`src/rtl/fetch_pkg.sv`:
```
// Shared types and constants for the instruction-fetch controller.
package fetch_pkg;

  typedef enum logic [2:0] {
    ST_IDLE  = 3'd0,
    ST_FETCH = 3'd1,
    ST_HOLD  = 3'd2,
    ST_KILL  = 3'd3,
    ST_ERR   = 3'd4
  } fetch_state_e;

  localparam logic [31:0] DEFAULT_RESET_PC = 32'h0000_3000;

endpackage : fetch_pkg

```
`src/rtl/fetch_ctrl_if.sv`:
```
// Instruction-memory request/ack bus between fetch_ctrl (master) and memory (slave).
interface fetch_ctrl_if;
  // imem_req is held with imem_addr stable until a cycle with imem_ack=1;
  // imem_ack may rise in the same cycle as imem_req, and imem_rdata is valid only with imem_ack.
  logic        imem_req;
  logic [31:0] imem_addr;
  logic        imem_ack;
  logic [31:0] imem_rdata;

  modport master (output imem_req, output imem_addr, input imem_ack, input imem_rdata);
  modport slave  (input imem_req, input imem_addr, output imem_ack, output imem_rdata);
endinterface : fetch_ctrl_if

```
`src/rtl/fetch_buf.sv`:
```
// IF/ID pipeline register: load has priority over flush; otherwise contents hold.
module fetch_buf (
  input  logic        clk,
  input  logic        rst_n,
  input  logic        load,
  input  logic        flush,
  input  logic [31:0] load_pc,
  input  logic [31:0] load_instr,
  output logic        valid_o,
  output logic [31:0] pc_o,
  output logic [31:0] instr_o
);

  logic        valid_q, valid_d;
  logic [31:0] pc_q, pc_d;
  logic [31:0] instr_q, instr_d;

  always_comb begin
    valid_d = valid_q;
    pc_d    = pc_q;
    instr_d = instr_q;
    if (load) begin
      valid_d = 1'b1;
      pc_d    = load_pc;
      instr_d = load_instr;
    end else if (flush) begin
      valid_d = 1'b0;
    end
  end

  always_ff @(posedge clk or negedge rst_n) begin
    if (!rst_n) begin
      valid_q <= 1'b0;
      pc_q    <= 32'h0;
      instr_q <= 32'h0;
    end else begin
      valid_q <= valid_d;
      pc_q    <= pc_d;
      instr_q <= instr_d;
    end
  end

  assign valid_o = valid_q;
  assign pc_o    = pc_q;
  assign instr_o = instr_q;

endmodule : fetch_buf

```
`src/rtl/fetch_ctrl.sv`:
```
// Instruction-fetch controller: PC sequencing, redirect/kill handling, IF/ID register.
// Build option: define FETCH_DELAY_SLOT_EN to keep the IF register across a redirect.
module fetch_ctrl
  import fetch_pkg::*;
#(
  parameter logic [31:0] RESET_PC = DEFAULT_RESET_PC
) (
  input  logic                clk,
  input  logic                rst_n,
  input  logic                stall,
  input  logic                redirect_valid,
  input  logic [31:0]         redirect_pc,
  fetch_ctrl_if.master        imem,
  output logic                if_valid,
  output logic [31:0]         if_pc,
  output logic [31:0]         if_instr,
  output logic                fetch_err,
  output fetch_state_e        dbg_state
);

`ifdef FETCH_DELAY_SLOT_EN
  localparam bit FLUSH_ON_REDIRECT = 1'b0;
`else
  localparam bit FLUSH_ON_REDIRECT = 1'b1;
`endif

  fetch_state_e state_q, state_d;
  logic [31:0]  pc_q, pc_d;
  logic [31:0]  pending_pc_q, pending_pc_d;
  logic         fetch_err_q, fetch_err_d;
  logic         err_pend_q, err_pend_d;
  logic         buf_load, buf_flush;
  logic         redir_ok, redir_bad;

  assign redir_ok  = redirect_valid && (redirect_pc[1:0] == 2'b00);
  assign redir_bad = redirect_valid && (redirect_pc[1:0] != 2'b00);

  always_comb begin
    state_d       = state_q;
    pc_d          = pc_q;
    pending_pc_d  = pending_pc_q;
    fetch_err_d   = fetch_err_q;
    err_pend_d    = err_pend_q;
    imem.imem_req = 1'b0;
    buf_load      = 1'b0;
    buf_flush     = if_valid && !stall;

    case (state_q)
      ST_IDLE, ST_HOLD: begin
        if (redir_bad) begin
          fetch_err_d = 1'b1;
          buf_flush   = 1'b1;
          state_d     = ST_ERR;
        end else if (redir_ok) begin
          pc_d      = redirect_pc;
          buf_flush = FLUSH_ON_REDIRECT;
          state_d   = ST_FETCH;
        end else if (state_q == ST_IDLE || !stall) begin
          state_d = ST_FETCH;
        end
      end
      ST_FETCH: begin
        imem.imem_req = 1'b1;
        if (redir_bad) begin
          fetch_err_d = 1'b1;
          buf_flush   = 1'b1;
          // Without an ack the request is still outstanding and must drain via KILL.
          err_pend_d  = !imem.imem_ack;
          state_d     = imem.imem_ack ? ST_ERR : ST_KILL;
        end else if (redir_ok) begin
          buf_flush = FLUSH_ON_REDIRECT;
          if (imem.imem_ack) begin
            pc_d = redirect_pc;
          end else begin
            pending_pc_d = redirect_pc;
            state_d      = ST_KILL;
          end
        end else if (imem.imem_ack) begin
          buf_load = 1'b1;
          pc_d     = pc_q + 32'd4;
          state_d  = stall ? ST_HOLD : ST_FETCH;
        end
      end
      ST_KILL: begin
        imem.imem_req = 1'b1;
        if (redir_bad) begin
          fetch_err_d = 1'b1;
          buf_flush   = 1'b1;
          err_pend_d  = 1'b1;
        end else if (redir_ok && !err_pend_q) begin
          pending_pc_d = redirect_pc;
          buf_flush    = FLUSH_ON_REDIRECT;
        end
        if (imem.imem_ack) begin
          if (err_pend_q || redir_bad) begin
            state_d = ST_ERR;
          end else begin
            pc_d    = redir_ok ? redirect_pc : pending_pc_q;
            state_d = ST_FETCH;
          end
        end
      end
      ST_ERR: begin
        state_d = ST_ERR;
      end
      default: begin
        state_d = ST_IDLE;
      end
    endcase
  end

  always_ff @(posedge clk or negedge rst_n) begin
    if (!rst_n) begin
      state_q      <= ST_IDLE;
      pc_q         <= RESET_PC;
      pending_pc_q <= RESET_PC;
      fetch_err_q  <= 1'b0;
      err_pend_q   <= 1'b0;
    end else begin
      state_q      <= state_d;
      pc_q         <= pc_d;
      pending_pc_q <= pending_pc_d;
      fetch_err_q  <= fetch_err_d;
      err_pend_q   <= err_pend_d;
    end
  end

  fetch_buf u_buf (
    .clk        (clk),
    .rst_n      (rst_n),
    .load       (buf_load),
    .flush      (buf_flush),
    .load_pc    (pc_q),
    .load_instr (imem.imem_rdata),
    .valid_o    (if_valid),
    .pc_o       (if_pc),
    .instr_o    (if_instr)
  );

  assign imem.imem_addr = pc_q;
  assign fetch_err      = fetch_err_q;
  assign dbg_state      = state_q;

endmodule : fetch_ctrl
```
`src/flat_wrapper.sv`:
```
// flat-port wrapper written by rule: the top's interface ports become plain ports
module fetch_ctrl_flat import fetch_pkg::*;
#(
  parameter logic [31:0] RESET_PC = DEFAULT_RESET_PC
)
  (clk, rst_n, stall, redirect_valid, redirect_pc, if_valid, if_pc, if_instr, fetch_err, dbg_state, imem_imem_req, imem_imem_addr, imem_imem_ack, imem_imem_rdata);
  fetch_ctrl_if imem_i ();
  input  logic clk;
  input  logic rst_n;
  input  logic stall;
  input  logic redirect_valid;
  input  logic [31:0] redirect_pc;
  output logic if_valid;
  output logic [31:0] if_pc;
  output logic [31:0] if_instr;
  output logic fetch_err;
  output fetch_state_e dbg_state;
  output wire logic [$bits(imem_i.imem_req)-1:0] imem_imem_req;
  output wire logic [$bits(imem_i.imem_addr)-1:0] imem_imem_addr;
  input wire logic [$bits(imem_i.imem_ack)-1:0] imem_imem_ack;
  input wire logic [$bits(imem_i.imem_rdata)-1:0] imem_imem_rdata;
  assign imem_imem_req = imem_i.imem_req;
  assign imem_imem_addr = imem_i.imem_addr;
  assign imem_i.imem_ack = imem_imem_ack;
  assign imem_i.imem_rdata = imem_imem_rdata;
  fetch_ctrl #(.RESET_PC(RESET_PC)) u_core (.clk(clk), .rst_n(rst_n), .stall(stall), .redirect_valid(redirect_valid), .redirect_pc(redirect_pc), .imem(imem_i), .if_valid(if_valid), .if_pc(if_pc), .if_instr(if_instr), .fetch_err(fetch_err), .dbg_state(dbg_state));
endmodule
```
`config.mk`:
```
export PLATFORM = ihp-sg13g2
export DESIGN_NAME = fetch_ctrl_flat
export DESIGN_NICKNAME = d
export VERILOG_FILES = /design/src/rtl/fetch_pkg.sv /design/src/rtl/fetch_ctrl_if.sv /design/src/rtl/fetch_buf.sv /design/src/rtl/fetch_ctrl.sv /design/src/flat_wrapper.sv
export SDC_FILE = /design/constraint.sdc
export NUM_CORES = 1
export LEC_CHECK = 0
export BUFFER_PORTS_ARGS = -buffer_cell sg13g2_buf_1
export CORE_UTILIZATION = 49
export CTS_CLUSTER_SIZE = 8
export DETAILED_ROUTE_END_ITERATION = 10
export GPL_TIMING_DRIVEN = 0
export MAX_ROUTING_LAYER = Metal4
export PLACE_DENSITY_LB_ADDON = 0.25
export SLEW_MARGIN = 20
export SYNTH_ARGS = -nofsm -noshare
export SYNTH_HDL_FRONTEND = slang
export SYNTH_SLANG_ARGS = --single-unit
```
`constraint.sdc`:
```
create_clock -name clk -period 1.4 [get_ports clk]
set_clock_uncertainty 0.2 [all_clocks]
set_input_delay 0.07 -clock clk [delete_from_list [all_inputs] [get_ports clk]]
set_output_delay 0.07 -clock clk [all_outputs]
set_load 0.01 [all_outputs]
```
==> results of run 1 <==
==> critical path, delay by kind of cell, from the launching register on <==
kind            cells  cell delay (ns)
simple gates        4             0.81
flops               1             0.26
compound gates      2             0.18
buf+inv             1             0.10
==> registers in the layout, summed over array words and instances, names as in the netlist <==
register	flops
u_core.dbg_state	3
u_core.fetch_err	1
u_core.imem.imem_addr	32
u_core.u_buf.valid_o	1
u_core.u_buf.instr_o	32
u_core.pending_pc_q	32
u_core.u_buf.pc_o	32
u_core.err_pend_q	1
==> worst max-delay path by stage <==
stage	endpoint	slack, ns	depth (start not counted)	startpoint
5_1_grt	u_core.imem.imem_addr[27]$_DFFE_PN0P_	-0.34	8	u_core.imem.imem_addr[6]$_DFFE_PN0P_
6_report	u_core.imem.imem_addr[27]$_DFFE_PN0P_	-0.28	7	u_core.imem.imem_addr[19]$_DFFE_PN0P_
3_3_place_gp	u_core.u_buf.instr_o[20]$_DFFE_PN0P_	-2.26	1	rst_n
3_5_place_dp	u_core.u_buf.pc_o[22]$_DFFE_PN0P_	-0.77	12	u_core.dbg_state[2]$_DFFE_PN0P_
4_1_cts	u_core.imem.imem_addr[31]$_DFFE_PN0P_	-0.16	7	u_core.imem.imem_addr[8]$_DFFE_PN0P_
2_1_floorplan	u_core.imem.imem_addr[31]$_DFFE_PN0P_	-0.1	6	u_core.imem.imem_addr[20]$_DFFE_PN0P_
==> layout by cell type (no fill, tap or decap), types with 2 or more instances in the layout <==
master         count
a21o_1             5
a21oi_1           31
a21oi_2           10
a221oi_1          17
a22oi_1           24
and2_1             8
and2_2             2
and3_1             9
and4_1             2
buf_1            278
buf_16            48
buf_2             26
buf_4              7
buf_8             72
dfrbpq_1         114
dfrbpq_2          20
dlygate4sd3_1     70
inv_1             29
mux2_1            95
nand2_1           27
nand2_2           11
nand2b_1           5
nand3_1           18
nand3b_1           4
nand4_1            8
nor2_1            25
nor2_2            15
nor2b_1            7
nor3_1             6
nor3_2             5
nor4_2             5
o21ai_1           53
or2_1              4
or4_1              2
xor2_1             2
==> synth_stat cells <==
library cell  count  share of area [%]
nor2b_1           7               0.54
nand2_1          38                2.3
o21ai_1          53                4.1
buf_1            23                1.4
a21oi_1          39                3.0
and3_1           10                1.1
nor3_1           11               0.85
nor2_1           39                2.4
nand3_1          18                1.4
or2_1             5               0.39
or3_1             1               0.11
mux2_1           95                 15
nand4_1           8               0.74
nor4_1            5               0.46
nand3b_1          4               0.43
nor4_2            1               0.18
xor2_1            2               0.25
dfrbpq_1        134                 56
nand2b_1          6               0.46
a22oi_1          24                2.2
inv_1            23                1.1
a221oi_1         17                2.1
and4_1            2               0.25
or4_1             2               0.25
nor2_2            1              0.092
and2_1           10               0.77
a21oi_2           2               0.25
buf_2            23                1.8
a21o_1            6               0.65
inv_2             1              0.062
==> layout make-up <==
class                      instances  area share (%)
sequential                       134           34.60
multi-input combinational        406           25.82
inverter                          24          0.7514
clock buffer                      51           7.961
clock inverter                     6          0.1712
buffer                            36           4.270
timing repair buffer             414           26.42
==> metrics by stage <==
step | hold WS, ns | instances | cell area (um^2)
2_1_floorplan | -0.05788 | 610 | 11910
3_3_place_gp | 0.02277 | 779 | 13140
3_5_place_dp | 0.03882 | 835 | 13550
4_1_cts | 0.007639 | 1031 | 18420
5_1_grt | 0.01391 | 1071 | 19080
6_report | 0.02324 | 1071 | 19080
==> cells by family (layout without fill, tap and decap cells) <==
family	count (synthesis)	after routing
AO/OA/AOI/OAI	141	141
XOR/XNOR	2	2
buffers and inverters	70	531
flip-flops	134	134
multiplexers	95	95
AND/OR/NAND/NOR	168	168
==> power groups by stage <==
stage,clock network (uW),registers [uW],logic (uW)
2_1_floorplan,0,8540,2370
3_3_place_gp,0,8460,4140
3_5_place_dp,0,8490,4420
4_1_cts,4850,8490,6280
5_1_grt,5110,8700,7330
6_report,4910,8560,6910
==> layer usage <==
layer | share of wire [%] | routed length (um)
Metal3 | 41 | 16000
Metal2 | 48 | 18830
Metal5 | 0 | 0
Metal4 | 11 | 4270
==> repair_timing <==
action,in CTS,in global routing
hold buffers,70,0
gates resized for setup,203,73
setup buffers,76,50
endpoints found under the hold margin,102,0
pin swaps,57,56
setup endpoints to repair,134,131
==> key figures, run 1 <==
Flow run
  – Max-Cap Viols: 0

Setup path
  – WP data arrival: 1.71 ns
  – Crit-path max FO: 7
  – Crit Path Class: flop to flop
  – Top cell by count, worst path: o21ai_1
  – Reg2reg start: u_core.imem.imem_addr[19]$_DFFE_PN0P_
  – Setup crit end kind: flop
  – Startpoint Class: flop
  – CP peak stage delay: 0.26 ns
  – R2R cell count: 7
  – Reg-to-reg endpoint: u_core.imem.imem_addr[27]$_DFFE_PN0P_
  – Internal reg-to-reg setup slack: -0.28 ns
  – Worst EP required: 1.44 ns
  – Slowest-stage cell, CP: dfrbpq_1
  – Crit-path cells: nand4_1 -> or4_1 -> buf_1 -> or3_1 -> nor4_2 -> o21ai_1 -> o21ai_1

Die
  – I/O Pins: 171
  – Die height: 190.0 um
  – # Taps: 0
  – Die W: 190.0 um
  – Initial Util: 50.37%
  – Die area: 0.03610 mm^2
  – Cell row count: 40
  – Core region area: 0.02337 mm^2

Pwr
  – Gate power share: 33.9%
  – Sw Pwr: 5623 uW
  – Share of power burned in registers: 42.0%
  – P_int: 14760 uW
  – VDD IR max: 9.974 mV
  – Switching Fraction: 27.59%
  – LEAKAGE: 0.5108 uW
  – Total power draw: 20380 uW
  – Clock share of power: 24.1%
  – PD cells: 1069 mW/mm^2

STA
  – Final setup fails: 64
  – Final Cycle Share: 119.7%
  – Post-route worst setup slack: -0.2752 ns
  – Achievable Freq: 596.9 MHz
  – RSZ-0062 raised after global routing: yes
  – Fin. Hold Viols: 0
  – Pins over their fanout limit: 1
  – Setup TNS: -5.618 ns
  – Max Slew Vio Count: 0
  – Final min period: 1.675 ns
  – Slew headroom: 87.17%
  – Slew @ Worst Pin: 0.3217 ns

Clock tree
  – CTS Buf Count: 49
  – Htree depth: 5
  – Sink Count: 134
  – Clk buf depth: 3
  – Root buffer cell: buf_8
  – Clk Latency, worst-skew pair: 0.37 ns
  – CTS tree: built
  – Worst-path clk slew: 0.03 ns

Logic synthesis
  – Mux cell area share after synthesis: 14.64%
  – Compound-Gate Fraction of Synth Area: 12.29%
  – Yosys Warn Count: 1
  – Simple-gate share of the synthesized area: 12.73%
  – Synth Register Bits: 134
  – Synth cell types: 30
  – Post-Syn Area per Cell: 19.30 um^2
  – Synthesized net count: 679
  – Main combinational cell family by area after synthesis: multiplexers
  – Register area share after synthesis: 55.77%
  – Post-synthesis xor/xnor area fraction: 0.2466%
  – Cell Area, Synth: 0.01177 mm^2
  – Post-Syn Instances: 610

Global routing
  – GR Overflow Total: 0
  – Initial antenna violation count: 0
  – Global routing Metal4 resource utilization: 1.470%
  – Global-route Metal2 utilization: 34.30%
  – Metal3 Resource Use GR: 19.80%
  – Pin count of the biggest net entering global routing: 17
  – Global-route wire length before repair: 54510 um
  – Total GRT Usage: 18.64%
  – Top Usage Layer GRT: Metal2
  – Vias in the first global route: 7029

Route
  – Antenna Nets Post-Route: 0
  – Drc violations: 0
  – Routed length per instance: 36.51 um
  – Vias per Instance: 6.735
  – Initial DRC count: 684
  – Final WL: 39100 um
  – Detailed Routing Iterations Pass 1: 4
  – DR vias: 7213

Cells and area
  – Register area: 0.006601 mm^2
  – ANT cells: 0
  – Layout fillers: 719
  – Share of cells above drive strength 1: 21.10%
  – Post-layout util: 81.63%
  – Final #Nets: 1134
  – Area delta synth->final: 62.05%
  – Multi-input logic area: 0.004926 mm^2

Placement
  – Routability cong.: 0.6215
  – Buffers added on ports: 169
  – Place WS: -0.7739 ns
  – DP HPWL: 23360 um

Min path
  – Hold Path Sink: u_core.dbg_state[0]$_DFFE_PN0P_
  – HP Start: redirect_valid
  – HP Class: input pin to flop
  – Hold path depth: 6

Outcome
  – Status: complete, but fails checks
  – Violated checks: fanout limit, setup timing
(Power assumes the default switching activity.)
==> inputs of run 2 (changes only) <==
--- a/config.mk
+++ b/config.mk
@@ -15,4 +15,5 @@
 export SLEW_MARGIN = 20
 export SYNTH_ARGS = -nofsm -noshare
 export SYNTH_HDL_FRONTEND = slang
+export SYNTH_HIERARCHICAL = 1
 export SYNTH_SLANG_ARGS = --single-unit
==> run 2 against run 1 <==
  * The flow still finishes with violations (fanout limit, setup timing)
  * Final area fell by 0.45%
  * Setup slack got worse by 0.16 ns
  * Sequential power rose by 0.6%
  * Via count fell by 1.0%
  * Sequential share of layout area rose by 0.11 points
  * Core utilization fell by 4.0 points
  * Die area rose by 3.4%
  * Global-route usage fell by 1.6 points
  * First-iteration DRC count fell by 3.2%
  * Final cell count rose by 0.65%
  * Non-clock buffer count fell by 3
  * Count of clock-buffer cells in the layout fell by 2
==> key figures, run 2 <==
Pwr
  – Gate power share: 36.2% (+2.3 points)
  – VDD IR max: 11.39 mV (+14%)
  – Switching Fraction: 27.29% (-0.30 points)
  – Share of power burned in registers: 40.9% (-1.1 points)
  – P_int: 15300 uW (+3.6%)
  – LEAKAGE: 0.5736 uW (+12%)
  – PD cells: 1108 mW/mm^2 (+3.7%)
  – Sw Pwr: 5741 uW (+2.1%)
  – Clock share of power: 22.9% (-1.2 points)

Outcome
  – Status: complete, but fails checks
  – Violated checks: fanout limit, setup timing

Cells and area
  – Area delta synth->final: 54.79%
  – Final #Nets: 1143 (+0.79%)
  – Most frequent cells in the layout: buf_1 (264), dfrbpq_1 (119), mux2_1 (89)
  – Share of cells above drive strength 1: 20.32% (-0.79 points)
  – ANT cells: 0 (unchanged)
  – Commonest non-fill, non-tap cell in the layout: buf_1

Clock tree
  – Root buffer cell: buf_8
  – Sink Count: 134 (unchanged)
  – Clk buf depth: 3 (unchanged)
  – CTS Buf Count: 49 (unchanged)
  – Clk Latency, worst-skew pair: 0.37 ns (about the same)
  – Htree depth: 5 (unchanged)
  – Worst-path clk slew: 0.03 ns (about the same)
  – CTS tree: built

Global routing
  – Vias in the first global route: 6858 (-2.4%)
  – Global-route wire length before repair: 51890 um (-4.8%)
  – Initial antenna violation count: 0 (unchanged)
  – GR Overflow Total: 0 (unchanged)
  – Total GRT Usage: 17.06% (-1.6 points)
  – Pin count of the biggest net entering global routing: 17 (unchanged)

STA
  – RSZ-0062 raised after global routing: yes
  – Final setup fails: 133 (+110%)
  – Slew headroom: 87.57% (+0.40 points)
  – Post-route worst setup slack: -0.4346 ns (-0.1594 ns)
  – Final min period: 1.835 ns (+0.1594 ns)
  – Fin. Hold Viols: 0 (unchanged)
  – Setup TNS: -42.64 ns (-37.02 ns)
  – Final Cycle Share: 131.0% (+11 points)
  – Achievable Freq: 545.1 MHz (-8.7%)
  – Slew @ Worst Pin: 0.3118 ns (-0.009960 ns)
  – Max Slew Vio Count: 0 (unchanged)
  – Pins over their fanout limit: 1 (unchanged)

Die
  – I/O Pins: 171 (unchanged)
  – Die height: 193.2 um (+1.7%)
  – Initial Util: 50.13% (-0.24 points)
  – Core region area: 0.02447 mm^2 (+4.7%)
  – Die area: 0.03734 mm^2 (+3.4%)
  – # Taps: 0 (unchanged)
  – Cell row count: 41 (+2.5%)
  – Die W: 193.2 um (+1.7%)

Setup path
  – Setup crit end kind: flop
  – Startpoint Class: flop
  – Crit-path max FO: 8 (+1)
  – WP data arrival: 1.89 ns (+0.18 ns)
  – Crit Path Class: flop to flop
  – Worst EP required: 1.45 ns (about the same)

Logic synthesis
  – Post-Syn Area per Cell: 19.60 um^2 (+1.6%)
  – Area share of the largest cell type after synthesis: 53.51% (-2.3 points)
  – Top cells by area, synth: dfrbpq_1 (54%), mux2_1 (13%), o21ai_1 (4.0%), a21oi_1 (3.3%), nor2_1 (2.4%)
  – Synth top cells by count: dfrbpq_1 (134), mux2_1 (89), o21ai_1 (54)
  – Yosys Warn Count: 5 (+4)
  – Synth cell types: 35 (+17%)
  – Post-Syn Instances: 626 (+2.6%)
  – Synthesized net count: 695 (+2.4%)
  – Main flop type after synthesis: dfrbpq_1
  – Yosys top cell by area: dfrbpq_1
  – Synth Register Bits: 134 (unchanged)
  – Cell Area, Synth: 0.01227 mm^2 (+4.2%)
  – Register area share after synthesis: 53.51% (-2.3 points)
  – Top-count cell post-synth: dfrbpq_1

Route
  – Initial DRC count: 662 (-3.2%)
  – DR vias: 7141 (-1.0%)
  – Drc violations: 0 (unchanged)
  – Final WL: 37380 um (-4.4%)
  – Vias per Instance: 6.624 (-1.6%)
  – Antenna Nets Post-Route: 0 (unchanged)
  – Routed length per instance: 34.68 um (-5.0%)
  – Detailed Routing Iterations Pass 1: 5 (+1)

Placement
  – Place WS: -1.651 ns (-0.8770 ns)
  – Routability cong.: 0.6443 (+3.7%)
  – Buffers added on ports: 170 (+0.59%)
  – DP HPWL: 24350 um (+4.2%)

Flow run
  – Max-Cap Viols: 0 (unchanged)

Min path
  – HP Class: input pin to asynchronous set/reset pin
## run 2: repair_timing
item | in CTS | in global routing
pin swaps | 27 | 53
gates resized for setup | 143 | 91
endpoints found under the hold margin | 100 | 6
setup buffers | 46 | 56
hold buffers | 72 | 5
endpoints found under the setup margin | 134 | 142
## run 2: worst max-delay path, stage by stage (launching register included)
cell and delay, ns:
dfrbpq_2 0.18, buf_8 0.08, inv_4 0.03, nand4_1 0.16, nand2b_2 0.17, buf_8 0.09
buf_16 0.07, nor3_2 0.11, buf_8 0.11, buf_16 0.07, buf_16 0.08, buf_8 0.08
buf_16 0.07, buf_16 0.07, mux2_1 0.16
## run 2: power groups by stage
stage	combinational, uW	sequential, uW	clock (uW)
after global placement	4710	8530	0
after CTS	6350	8550	4810
after detailed placement	5020	8550	0
after floorplan	2860	8590	0
final	7610	8610	4820
after global routing	8070	8760	5030
## run 2: metal layers
| layer | GRT usage [%] | wire length [um] |
|---|---|---|
| Metal5 | - | 0 |
| Metal2 | 31.53 | 19040 |
| Metal4 | 0.8087 | 3239 |
| Metal3 | 18.47 | 15100 |
## run 2: area by class of cell
type / count / area [um^2]
Fill cell: 853 / 5483
Inverter: 22 / 137.9
Sequential cell: 134 / 6592
Clock buffer: 49 / 1504
Clock inverter: 6 / 32.66
Buffer: 47 / 961.6
Multi-Input combinational cell: 420 / 4984
Timing Repair Buffer: 400 / 4779
## run 2: logic make-up (layout without fill, tap and decap cells)
group	Yosys count	count (layout)	synth area share, %
buf+inv	72	524	7.114
flops	134	134	53.51
mux	94	94	13.98
simple gates	176	176	12.84
compound gates	146	146	12.09
xor+xnor	4	4	0.4733
## run 2: path summary, 6_finish.rpt
path / from / end / slack, ns / cells after the start
max in group asynchronous: rst_n / u_core/u_buf/pc_o[27]$_DFFE_PN0P_ / 0.11 / 6
max reg2reg: u_core/dbg_state[2]$_DFFE_PN0P_ / u_core/u_buf/instr_o[13]$_DFFE_PN0P_ / -0.43 / 14
min: rst_n / u_core/u_buf/pc_o[6]$_DFFE_PN0P_ / 0.03 / 3
min reg2reg: u_core/pending_pc_q[0]$_DFFE_PN0P_ / u_core/pending_pc_q[0]$_DFFE_PN0P_ / 0.09 / 1
min in group clk: redirect_pc[12] / u_core/pending_pc_q[12]$_DFFE_PN1P_ / 0.06 / 3
max: u_core/dbg_state[2]$_DFFE_PN0P_ / u_core/u_buf/instr_o[13]$_DFFE_PN0P_ / -0.43 / 14
## run 2: metrics by stage
stage               cells  area [um^2]  utilization (%)  hold WS (ns)  total power, uW
floorplan             626        12310                -      -0.05788            11450
global placement      796        13540            55.34       0.02690            13240
detailed placement    853        13960            57.03       0.03495            13570
CTS                  1020        17880            73.04       0.02549            19710
global route         1078        18990            77.60       0.01480            21860
finish               1078        18990            77.60       0.03167            21040
==> inputs of run 3 (changes only) <==
--- a/config.mk
+++ b/config.mk
@@ -5,6 +5,7 @@
 export SDC_FILE = /design/constraint.sdc
 export NUM_CORES = 1
 export LEC_CHECK = 0
+export ABC_AREA = 1
 export BUFFER_PORTS_ARGS = -buffer_cell sg13g2_buf_1
 export CORE_UTILIZATION = 49
 export CTS_CLUSTER_SIZE = 8
==> constraint.sdc (replaced) <==
create_clock -name clk -period 1.8 [get_ports clk]
set_clock_uncertainty 0.2 [all_clocks]
set_input_delay 0.09 -clock clk [delete_from_list [all_inputs] [get_ports clk]]
set_output_delay 0.09 -clock clk [all_outputs]
set_load 0.01 [all_outputs]
==> run 3 against run 2 <==
  * The run still ends with fanout limit, setup timing unresolved
  * Non-clock buffer count fell by 72
  * Count of clock-buffer cells in the layout rose by 1
  * Final area fell by 9.1%
  * Largest cell class unchanged
  * Worst hold slack improved by 0.0095 ns
  * Critical endpoint is now u_core/imem.imem_addr[31]$_DFFE_PN0P_
  * Critical path type unchanged
  * First-iteration DRC count fell by 44%
  * Clock power fell by 22%
  * Routed wire length fell by 16%
  * Final cell count rose by 3.9%
  * Register-to-register slack got worse by 0.26 ns
  * Synthesized cell count rose by 16%
==> key figures, run 3 <==
Cells and area
  – ANT cells: 0 (unchanged)
  – Commonest non-fill, non-tap cell in the layout: buf_1
  – Most frequent cells in the layout: buf_1 (248), nand2_1 (140), dfrbpq_1 (131)
  – Post-layout util: 70.30% (-7.3 points)
  – Share of cells above drive strength 1: 21.61% (+1.3 points)
  – Final #Nets: 1184 (+3.6%)
  – Area delta synth->final: 39.53%

Setup path
  – Reg2reg start: u_core/imem.imem_addr[4]$_DFFE_PN0P_
  – Crit Path Class: flop to flop
  – CP top delay family: simple AND/OR/NAND/NOR gates
  – Reg-to-reg endpoint: u_core/imem.imem_addr[31]$_DFFE_PN0P_
  – Worst path bufs/invs: 4 (-6)
  – WP depth: 19 (+5)
  – Internal reg-to-reg setup slack: -0.70 ns (-0.26 ns)
  – WP data arrival: 2.54 ns (+0.65 ns)
  – R2R cell count: 19 (+5)
  – Setup crit end kind: flop
  – Crit-path cells: nand3_1 -> nor3_2 -> nand4_1 -> buf_2 -> nor3_2 -> nand4_1 -> nor3_2 -> nand4_1 -> buf_4 -> nor3_2 -> nand4_1 -> buf_4 -> nor3_2 -> buf_8 -> nand3_1 -> nand2_1 -> nand3_1 -> nand2_1 -> a21oi_2
  – Top cell by count, worst path: nor3_2
  – CP peak stage delay: 0.21 ns (+0.03 ns)
  – Crit-path max FO: 6 (-2)
  – Startpoint Class: flop
  – Slowest-stage cell, CP: nand4_1
  – Worst EP required: 1.85 ns (+0.40 ns)

Global routing
  – Global-route wire length before repair: 48080 um (-7.3%)
  – Vias in the first global route: 6890 (+0.47%)
  – GR Overflow Total: 0 (unchanged)
  – Initial antenna violation count: 0 (unchanged)
  – Pin count of the biggest net entering global routing: 17 (unchanged)
  – Total GRT Usage: 15.58% (-1.5 points)

Die
  – Initial Util: 50.38% (+0.25 points)
  – Core region area: 0.02455 mm^2 (+0.30%)
  – # Taps: 0 (unchanged)
  – Die area: 0.03759 mm^2 (+0.67%)
  – Die height: 193.9 um (+0.33%)
  – I/O Pins: 171 (unchanged)
  – Die W: 193.9 um (+0.33%)
  – Cell row count: 41 (unchanged)

Min path
  – Hold path depth: 8
  – HP Class: input pin to flop
  – Hold Path Sink: u_core/imem.imem_addr[19]$_DFFE_PN0P_
  – HP Start: redirect_valid

Logic synthesis
  – Synth cell types: 30 (-14%)
  – Cell Area, Synth: 0.01237 mm^2 (+0.81%)
  – Synth top cells by count: nand2_1 (143), dfrbpq_1 (134), nand2_2 (100)
  – Synthesized net count: 798 (+15%)
  – Area share of the largest cell type after synthesis: 53.08% (-0.43 points)
  – Yosys top cell by area: dfrbpq_1
  – Top-count cell post-synth: nand2_1
  – Post-Syn Instances: 729 (+16%)
  – Top cells by area, synth: dfrbpq_1 (53%), nand2_2 (8.8%), nand2_1 (8.4%), o21ai_1 (4.1%), a22oi_1 (3.2%)
  – Yosys Warn Count: 5 (unchanged)
  – Register area share after synthesis: 53.08% (-0.43 points)
  – Synth Register Bits: 134 (unchanged)
  – Post-Syn Area per Cell: 16.97 um^2 (-13%)
  – Main flop type after synthesis: dfrbpq_1

Route
  – Final WL: 31490 um (-16%)
  – Initial DRC count: 372 (-44%)
  – Routed length per instance: 28.12 um (-19%)
  – Vias per Instance: 5.899 (-11%)
  – Drc violations: 0 (unchanged)
  – Antenna Nets Post-Route: 0 (unchanged)
  – Detailed Routing Iterations Pass 1: 4 (-1)
  – DR vias: 6607 (-7.5%)

STA
  – Final min period: 2.499 ns (+0.6639 ns)
  – Max Slew Vio Count: 0 (unchanged)
  – Post-route worst setup slack: -0.6985 ns (-0.2639 ns)
  – Achievable Freq: 400.2 MHz (-27%)
  – Setup TNS: -7.087 ns (+35.55 ns)
  – Final Cycle Share: 138.8% (+7.8 points)
  – Final setup fails: 18 (-86%)
  – Pins over their fanout limit: 1 (unchanged)
  – RSZ-0062 raised after global routing: yes
  – Fin. Hold Viols: 0 (unchanged)
  – Slew @ Worst Pin: 0.2770 ns (-0.03475 ns)
  – Slew headroom: 88.95% (+1.4 points)

Clock tree
  – CTS tree: built
  – Clk Latency, worst-skew pair: 0.37 ns (about the same)
  – Worst-path clk slew: 0.03 ns (about the same)
  – CTS Buf Count: 49 (unchanged)
  – Root buffer cell: buf_8
  – Sink Count: 134 (unchanged)
  – Htree depth: 5 (unchanged)
  – Clk buf depth: 3 (unchanged)

Placement
  – DP HPWL: 22280 um (-8.5%)
  – Routability cong.: 0.6374 (-1.1%)
  – Buffers added on ports: 170 (unchanged)

Pwr
  – VDD IR max: 23.38 mV (+110%)
  – LEAKAGE: 0.6130 uW (+6.9%)
  – PD cells: 840.2 mW/mm^2 (-24%)

Flow run
  – Max-Cap Viols: 0 (unchanged)

Outcome
  – Violated checks: fanout limit, setup timing
  – Status: complete, but fails checks
[run 3: how the worst max path moves through the flow]
stage                                                     from                                     to  slack [ns]
after floorplan           u_core/imem.imem_addr[3]$_DFFE_PN0P_  u_core/imem.imem_addr[31]$_DFFE_PN0P_       -0.80
after global placement                                   rst_n   u_core/u_buf/instr_o[22]$_DFFE_PN0P_       -2.01
after detailed placement  u_core/imem.imem_addr[3]$_DFFE_PN0P_  u_core/imem.imem_addr[31]$_DFFE_PN0P_       -1.44
after CTS                 u_core/imem.imem_addr[4]$_DFFE_PN0P_  u_core/imem.imem_addr[31]$_DFFE_PN0P_       -0.75
after global routing      u_core/imem.imem_addr[4]$_DFFE_PN0P_  u_core/imem.imem_addr[31]$_DFFE_PN0P_       -0.87
final                     u_core/imem.imem_addr[4]$_DFFE_PN0P_  u_core/imem.imem_addr[31]$_DFFE_PN0P_       -0.70
[run 3: cells by family after synthesis]
family                    after synthesis  share of synthesized area (%)
and+or+nand+nor                       312                          22.37
AOI/OAI and AO/OA                     149                          12.50
DFF                                   134                          53.08
buffers and inverters                 113                          9.316
xor gates and xnor gates               12                          1.408
muxes                                   9                          1.320
[run 3: final cells by class]
class,instances,area (um^2)
fillers,1118,7290
plain buffers,39,745.7
clock inverters,6,32.66
repair buffers,336,3257
clock buffers,50,1511
multi-input cells,482,4719
flip-flops and latches,134,6570
inverters,73,422.8
[run 3: power by group]
group          internal, uW  total, uW  switching, uW
Sequential             5940       6580            638
Combinational          1780       4160           2390
Clock                  2650       3760           1110
Total                 10400      14500           4130
[run 3: stage by stage]
step / instances / area, um^2 / worst slack [ns] / hold WS (ns) / total power [uW]
3_3_place_gp: 899 / 13610 / -2.008 / 0.06051 / 10250
6_report: 1120 / 17260 / -0.6985 / 0.04114 / 14500
4_1_cts: 1127 / 17140 / -0.7509 / 0.03974 / 14430
2_1_floorplan: 729 / 12370 / -0.7985 / -0.02854 / 8873
5_1_grt: 1120 / 17260 / -0.8650 / 0.05552 / 15240
3_5_place_dp: 959 / 14040 / -1.438 / 0.06320 / 10410
[run 3: routing by layer]
layer	track usage, %	vias up	wire [um]	share of wire [%]
Metal4	0.5098	0	1302	4.1
Metal1	-	3292	-	-
Metal5	-	-	0	0
Metal2	28.01	3117	16240	52
Metal3	17.65	198	13950	44
[run 3: worst min-delay path, delay by kind of cell]
kind            cells  cell delay [ns]
compound gates      2             0.09
buf+inv             4             0.28
simple gates        2             0.11
[run 3: repair_timing]
action,CTS,global route
hold buffers,69,4
endpoints found under the hold margin,103,6
endpoints found under the setup margin,120,115
pin swaps,15,19
resized for setup,27,47
setup buffers,74,14
cloned,0,0
